### config.mk
export PLATFORM = ihp-sg13g2
export DESIGN_NAME = address_jump
export DESIGN_NICKNAME = d
export VERILOG_FILES = /design/src/rtl/mips_pkg.sv /design/src/rtl/jump_target_calc.sv /design/src/rtl/address_jump.sv
export SDC_FILE = /design/constraint.sdc
export NUM_CORES = 1
export LEC_CHECK = 0
export BUFFER_PORTS_ARGS = -buffer_cell sg13g2_buf_2
export CAP_MARGIN = 20
export CORE_AREA = 24 24 106 109
export DETAILED_ROUTE_END_ITERATION = 8
export DIE_AREA = 0 0 130 133
export PLACE_DENSITY_LB_ADDON = 0.08
export SLEW_MARGIN = 20
export SYNTH_ARGS = -nofsm -noshare
export SYNTH_HDL_FRONTEND = slang
export SYNTH_SLANG_ARGS = --single-unit
### constraint.sdc
create_clock -name clk -period 0.8 [get_ports clk]
set_input_delay 0 -clock clk [delete_from_list [all_inputs] [get_ports clk]]
set_output_delay 0 -clock clk [all_outputs]
set_load 0.05 [all_outputs]
### src/rtl/mips_pkg.sv
// Shared MIPS32 instruction-field definitions for the fetch/next-PC path.
package mips_pkg;

    // J-type opcodes
    localparam logic [5:0] OP_J   = 6'h02;
    localparam logic [5:0] OP_JAL = 6'h03;

    // J-type field slices
    localparam int unsigned OPC_MSB = 31;
    localparam int unsigned OPC_LSB = 26;
    localparam int unsigned TGT_MSB = 25;
    localparam int unsigned TGT_LSB = 0;

    // Opcode field of an instruction word
    function automatic logic [5:0] opcode_of(input logic [31:0] inst);
        return inst[OPC_MSB:OPC_LSB];
    endfunction

endpackage

### src/rtl/jump_target_calc.sv
// Combinational J-type target formation and J/JAL opcode decode.
module jump_target_calc
    import mips_pkg::*;
(
    input  logic [3:0]  pc_hi,
    input  logic [31:0] inst,
    output logic [31:0] target,
    output logic        is_jump,
    output logic        is_link
);

    logic [5:0] opc;

    // Target is pure wiring: PC region bits, word index, word-aligned low bits
    always_comb begin
        opc     = opcode_of(inst);
        target  = {pc_hi, inst[TGT_MSB:TGT_LSB], 2'b00};
        is_jump = (opc == OP_J) || (opc == OP_JAL);
        is_link = (opc == OP_JAL);
    end

endmodule

### src/rtl/address_jump.sv
// MIPS32 jump-target generator: same-cycle target for the next-PC mux plus an
// optional registered copy with valid flag for pipelined consumers.
module address_jump
    import mips_pkg::*;
#(
    parameter int unsigned XLEN    = 32,
    parameter bit          REG_OUT = 1'b1
) (
    input  logic            clk,
    input  logic            rst_n,
    input  logic [XLEN-1:0] pc,
    input  logic [XLEN-1:0] inst,
    input  logic            in_valid,
    output logic [XLEN-1:0] o,
    output logic            is_jump,
    output logic            is_link,
    output logic [XLEN-1:0] o_q,
    output logic            o_valid,
    output logic            o_is_jump_q
);

    // Only the PC region bits contribute to the target
    logic unused_pc_lo;
    assign unused_pc_lo = ^pc[XLEN-5:0];

    jump_target_calc u_calc (
        .pc_hi   (pc[XLEN-1:XLEN-4]),
        .inst    (inst),
        .target  (o),
        .is_jump (is_jump),
        .is_link (is_link)
    );

    generate
        if (REG_OUT) begin : g_reg
            // Valid tracks every cycle; payload loads only on valid input and holds otherwise
            always_ff @(posedge clk or negedge rst_n) begin
                if (!rst_n) begin
                    o_q         <= '0;
                    o_valid     <= 1'b0;
                    o_is_jump_q <= 1'b0;
                end else begin
                    o_valid <= in_valid;
                    if (in_valid) begin
                        o_q         <= o;
                        o_is_jump_q <= is_jump;
                    end
                end
            end
        end else begin : g_noreg
            logic unused_clk_rst;
            assign unused_clk_rst = clk ^ rst_n ^ in_valid;
            assign o_q         = '0;
            assign o_valid     = 1'b0;
            assign o_is_jump_q = 1'b0;
        end
    endgenerate

endmodule

# == After elaboration in Yosys (flattened, before gate mapping) ==
# Index checks and enable logic that the tools add are counted.
# totals
wordCells,6
output_inout_bits,68
ff_bits,32
input_bits,67
# classes
n_reduce_logical,1
n_eq_ne,2
# op_table
cell,count
$eq 6x2->1 const B,2
$logic_or 1x1->1,1

# == Depth between registers and ports, before layout ==
# Gate-level depths: netlist (run 1).
# depth
depth_word,2
mapped_depth,3
depth_no_buf,2

# == Hierarchy ==
# Synthesis (run 1) repeated with hierarchy kept, for this count alone.
# hier_totals
hier_cells,108
hier_area_um2,2757.9
# modules_own_cells
module,cells_each,n_inst,seq_area_each_um2,area_each_um2
address_jump,71,1,1665.6,2451.3
jump_target_calc,37,1,0.0,306.6

# == Least setup slack after synthesis (run 1) ==
# OpenSTA, ideal clock, no wires.
# synth_timing
path_type,reg-to-reg
from,"register, netlist name o_is_jump_q"
to,register o_is_jump_q
path_buffers,0
required_time_ns,0.683
arrival_ns,0.504
period_less_slack_ns,0.621
setup_time_ns,0.117
path_stages_with_launch,3
setup_slack_ns,0.179
cell_sequence,dfrbpq_1 nor2b_1 a21o_1
# synth_lines
item,line,text
to (signal assigned),address_jump.sv:46,o_is_jump_q <= is_jump;
to (decl),address_jump.sv:19,output logic o_is_jump_q

# == Final worst setup path (run 1) ==
# layout_timing
from,input inst[21]
to,output o[23]
# layout_lines
item,line,text
from (decl),address_jump.sv:12,"input logic [XLEN-1:0] inst,"
to (decl),address_jump.sv:14,"output logic [XLEN-1:0] o,"
# No word-level cell between the ends.

==> results_dict.tcl, run 1 <==
set metrics [dict create \
    worstPathMaxFanout 2 \
    drt-pass1-iter-count 4 \
    dpl.hpwl_um 5500 \
    grt_usage_pct 5.62 \
    fp.dieW_um 130 \
    fin_nets 293 \
    grt_start_max_net_pins 9 \
    hold_depth 3 \
    synth_cell_types 10 \
    post-route-min-period_ns 0.598 \
    clkPwrFrac_pct 18.9 \
    drv_fanout 0 \
    clk_latency_ns 0.21 \
    overflow 0 \
    peakVddDrop_v 0.00405 \
    fin_cells 224 \
    cp.arrival_ns 0.60 \
    setup_ws_ns 0.202 \
    r2r_setup_slack_ns 0.32 \
    intPower_mw 3.05 \
    cts_tree "built" \
    hold_class "input pin to flip-flop" \
    die_area_um2 17300 \
    crit_path_end_kind "output port" \
    switching_share_pct 23.9 \
    p_per_area_nw_per_um2 1040 \
    rsz0062_at_grt "false" \
    cellLeakagePower_nw 202 \
    globalRoute.busiestLayer "Metal2" \
    route.vias.total 1070 \
    wl_per_cell_um 31.0 \
    place.gp.congestion 0.554 \
    pin_count 135 \
    setup_tns_ns 0 \
    finClkSkew_ns 0 \
    drt_iter0_drc 43 \
    clock_sinks 32 \
    whs_endpoint "o_is_jump_q" \
    diodes 0 \
    layout_commonest_cell "buf_2" \
    r2r-start "o_is_jump_q" \
    setup_viol 0 \
    portBuffers 102 \
    dp.cells 185 \
    syn_inst 107 \
    post-place-ws_ns 0.165 \
    hp-start "inst[31]" \
    grt_pass1_wl_um 9920 \
    timing.slew.headroom_pct 91.2 \
    cts_buffers 9 \
    drive_gt1_share_pct 51.3 \
    drc 0 \
    hold_viol 0 \
    max-cap-violations 0 \
    gr-usage-metal3_pct 8.75 \
    slew_viol_final 0 \
    metal4_usage_pct 0 \
    synth.cell_area_um2 2620 \
    ctsHoldBuffers 30 \
    die_y_um 133 \
    num_rows 21 \
    p_switching_mw 0.955 \
    period_share_pct 74.7 \
    status "finished, final reports clean" \
    critPathKind "input pin to output port" \
    reg2reg_depth 2 \
    cp.required_ns 0.80 \
    r2r_end "o_is_jump_q" \
    cts_resized 0 \
    vias_per_cell 4.78 \
    use_metal2_pct 14.5 \
    avgSynthCellArea_um2 24.5 \
    yosys_warnings 1 \
    worst_pin_slew_ns 0.220 \
    final_antenna_net_count 0 \
    start_util_pct 40.5 \
    p_seq_share_pct 58.4 \
    ys_seq_elements 32 \
    num_tap_cells 0 \
    final_cell_mix "105 x buf_2, 32 x dfrbpq_1, 30 x mux2_1, 30 x dlygate4sd3_1, 9 x buf_4" \
    start_kind "input pin" \
    combPwrFrac_pct 22.7 \
    wl_um 6950 \
    core-area_um2 6480 \
    max_freq_mhz 1670 \
    clockBufferDepth 2 \
    cts_root_buf "buf_4" \
    syn_to_final_growth_pct 46.7 \
    first_global_vias 1218 \
    cts_setup_buffers 0 \
    grt_antenna_before_repair 0 \
    ys_seq_area_share_pct 59.8 \
    htreeDepth 3 \
    path_clk_slew_ns 0.04 \
]
-- worst max-delay path by stage --
stage,start,end,slack [ns],cells after the start
5_1_grt,inst[21],o[23],0.18,3
4_1_cts,inst[20],o[22],0.22,3
3_3_place_gp,in_valid,o_is_jump_q,0.18,4
2_1_floorplan,o_is_jump_q,o_is_jump_q,0.18,2
3_5_place_dp,in_valid,o_q[18],0.16,3
6_report,inst[21],o[23],0.20,3
-- worst max-delay path: stages --
cell           delay, ns
dlygate4sd3_1       0.37
buf_2               0.09
buf_2               0.14
-- cells by family (layout without fill, tap and decap cells) --
| group | after synthesis | count (layout) | synth area share [%] |
|---|---|---|---|
| AND/OR/NAND/NOR | 5 | 5 | 2.35 |
| other | 1 | 4 | 0.277 |
| buffers and inverters | 38 | 152 | 16.3 |
| flip-flops | 32 | 32 | 59.8 |
| AO/OA/AOI/OAI | 1 | 1 | 0.484 |
| multiplexers | 30 | 30 | 20.8 |
-- through the flow --
step	util [%]	area, um^2	total power [mW]	hold WS, ns
floorplan	-	2640	2.94	0.0322
global placement	49.8	3230	3.18	0.194
detailed placement	49.8	3230	3.19	0.195
CTS	59.4	3850	4.04	0.0108
global route	59.4	3850	4.16	0.0117
finish	59.4	3850	4.00	0.0204
-- synth_stat cells --
| library cell | count | area share (%) |
|---|---|---|
| buf_16 | 4 | 6.9 |
| and3_1 | 1 | 0.48 |
| dfrbpq_1 | 32 | 60 |
| mux2_1 | 30 | 21 |
| tielo | 1 | 0.28 |
| buf_1 | 34 | 9.4 |
| nor4_2 | 1 | 0.83 |
| a21o_1 | 1 | 0.48 |
| and2_1 | 2 | 0.69 |
| nor2b_1 | 1 | 0.35 |
-- layout make-up --
type | count | area (um^2)
fill | 317 | 2630
sequential | 32 | 1570
timing repair buffer | 143 | 1500
multi-input combinational | 36 | 619
clock buffer | 9 | 131
tie | 4 | 29.0
-- routing by layer --
metal / up-vias / routed length, um
Metal1: 583 / -
Metal2: 479 / 3910
Metal3: 8 / 2970
Metal4: 0 / 68
Metal5: - / 0
-- power by group through the flow --
stage	Combinational (mW)	Sequential [mW]	Clock (mW)
global placement	0.824	2.36	0
detailed placement	0.828	2.36	0
floorplan	0.337	2.60	0
global route	0.959	2.35	0.851
finish	0.908	2.34	0.757
CTS	0.918	2.34	0.783
-- flip-flops by register name (all words and copies together) (netlist names) --
signal,cells
o_is_jump_q,1
o_q,30
o_valid,1
No activity file was read; power rests on OpenSTA's default activity.
==> run 2: changes to the inputs <==
Settings changed: ABC_AREA set to 1, CORE_AREA 24 24 106 109 to 24 24 107 110, DIE_AREA 0 0 130 133 to 0 0 131 134.
==> results_dict.tcl, run 2 <==
set metrics [dict create \
    clockBufferDepth 2 \
    clock_sinks 32 \
    fin_area_um2 3970 \
    rsz0062_at_grt "false" \
    avgSynthCellArea_um2 23.8 \
    synth-xor-area-share_pct 0 \
    synth_top_area_share_pct 59.4 \
    core-area_um2 6870 \
    timing.slew.headroom_pct 90.9 \
    wl_per_cell_um 30.4 \
    dpl.hpwl_um 5530 \
    slew_viol_final 0 \
    worstPathMaxFanout 2 \
    synth_comb_area_leader "multiplexers" \
    grt_usage_pct 5.56 \
    yosys_warnings 1 \
    status "finished, final reports clean" \
    fp.dieW_um 131 \
    hold_class "input pin to asynchronous set/reset pin" \
    synth_common_cells "34 x buf_1, 32 x dfrbpq_1, 29 x mux2_1" \
    max-cap-violations 0 \
    drc 0 \
    synth-main-ff-cell "dfrbpq_1" \
    ys_seq_elements 32 \
    cp.required_ns 0.80 \
    crit_slowest_cell "dlygate4sd3_1" \
    cts_root_buf "buf_4" \
    syn_inst 111 \
    syn_to_final_growth_pct 50.6 \
    p_per_area_nw_per_um2 1010 \
    setup_ws_ns 0.202 \
    synth.largest_area_cell "dfrbpq_1" \
    critPathMaxStageDelay_ns 0.37 \
    cts_resized 0 \
    drt_iter0_drc 34 \
    start_util_pct 38.4 \
    overflow 0 \
    pin_count 135 \
    setup_viol 0 \
    post-place-ws_ns 0.0917 \
    synth_compound_area_share_pct 0 \
    setup_tns_ns 0 \
    seq_area_um2 1570 \
    synth_area_leaders "dfrbpq_1 59%, mux2_1 20%, buf_1 9.4%" \
    portBuffers 102 \
    critPathKind "input pin to output port" \
    num_tap_cells 0 \
    reg2reg_depth 1 \
    multi_input_area_um2 630 \
    cts_setup_buffers 0 \
    crit_top_cell "buf_2" \
    cts_tree "built" \
    htreeDepth 3 \
    drv_fanout 0 \
    grt_antenna_before_repair 0 \
    post-route-min-period_ns 0.598 \
    grt_start_max_net_pins 9 \
    ctsHoldBuffers 35 \
    period_share_pct 74.8 \
    r2r_end "o_q[4]" \
    peakVddDrop_v 0.00465 \
    r2r-start "o_q[4]" \
    reg.largest.list "o_q: 30 flops, o_is_jump_q: 1 flops, o_valid: 1 flops" \
    placed_area_um2 3270 \
    worst_pin_slew_ns 0.229 \
    final_cell_mix "103 x buf_2, 35 x dlygate4sd3_1, 32 x dfrbpq_1, 29 x mux2_1, 9 x buf_4" \
    wl_um 7090 \
    synth.cell_area_um2 2640 \
    finClkSkew_ns 0 \
    final_antenna_net_count 0 \
    path_clk_slew_ns 0.04 \
    drt-pass1-iter-count 3 \
    cts_buffers 9 \
    cp.arrival_ns 0.60 \
    fill_cells 357 \
    synthSimpleGateAreaFrac_pct 3.16 \
    first_global_vias 1247 \
    synth_mux_area_share_pct 20.7 \
    clk_latency_ns 0.21 \
    layout_commonest_cell "buf_2" \
    p_total_mw 4.03 \
    ys_seq_area_share_pct 59.4 \
    route.vias.total 1092 \
    hold_viol 0 \
    cp_top_family "buffers and inverters" \
    num_rows 22 \
    largest_register "o_q" \
    largest_reg_flops 30 \
    cellLeakagePower_nw 218 \
    die_area_um2 17600 \
    place.gp.congestion 0.578 \
    start_kind "input pin" \
    diodes 0 \
    synth_cell_types 15 \
    r2r_setup_slack_ns 0.38 \
    crit_path_end_kind "output port" \
    die_y_um 134 \
    grt_pass1_wl_um 10000 \
    drive_gt1_share_pct 50.2 \
    crit_chain "dlygate4sd3_1 > buf_2 > buf_2" \
    max_freq_mhz 1670 \
    fin_nets 302 \
    vias_per_cell 4.69 \
    synth_most_common_cell "buf_1" \
    critPathBufInv 3 \
]
==> run 2: area by class of cell <==
type / count / area share (%)
flip-flops and latches: 32 / 39.5
clock buffers: 9 / 3.29
repair buffers: 148 / 40.5
tie cells: 4 / 0.731
inverters: 1 / 0.137
multi-input cells: 39 / 15.8
==> run 2: metal layers <==
metal,global-route usage (%),share of wire [%],wire (um),vias to the layer above
Metal1,-,-,-,599
Metal2,14.7,57,4070,493
Metal3,8.36,43,3010,0
Metal4,0,0,0,0
Metal5,0,0,0,-
==> run 2: cells by family after synthesis <==
family | Yosys count
flip-flops | 32
buffers and inverters | 39
multiplexers | 30
other | 1
AND/OR/NAND/NOR | 9
==> run 2: stage by stage <==
| step | cells | hold WS (ns) | utilization, % |
|---|---|---|---|
| floorplan | 114 | 0.0322 | - |
| global placement | 189 | 0.171 | 47.6 |
| detailed placement | 189 | 0.175 | 47.6 |
| CTS | 233 | 0.0213 | 57.9 |
| global route | 233 | 0.0143 | 57.9 |
| finish | 233 | 0.0271 | 57.9 |
==> run 2: worst max path at each step <==
stage	startpoint	endpoint	slack (ns)	cells past startpoint
final	inst[13]	o[15]	0.20	3
after global routing	inst[11]	o[13]	0.18	3
after CTS	pc[31]	o[31]	0.21	3
after detailed placement	in_valid	o_q[10]	0.09	3
after global placement	in_valid	o_q[15]	0.11	3
after floorplan	inst[27]	is_link	0.20	4
==> run 2: report_power, final <==
part | switching, mW | internal [mW] | total [mW]
Sequential | 0.0453 | 2.29 | 2.34
Clock | 0.343 | 0.410 | 0.753
Combinational | 0.568 | 0.368 | 0.936
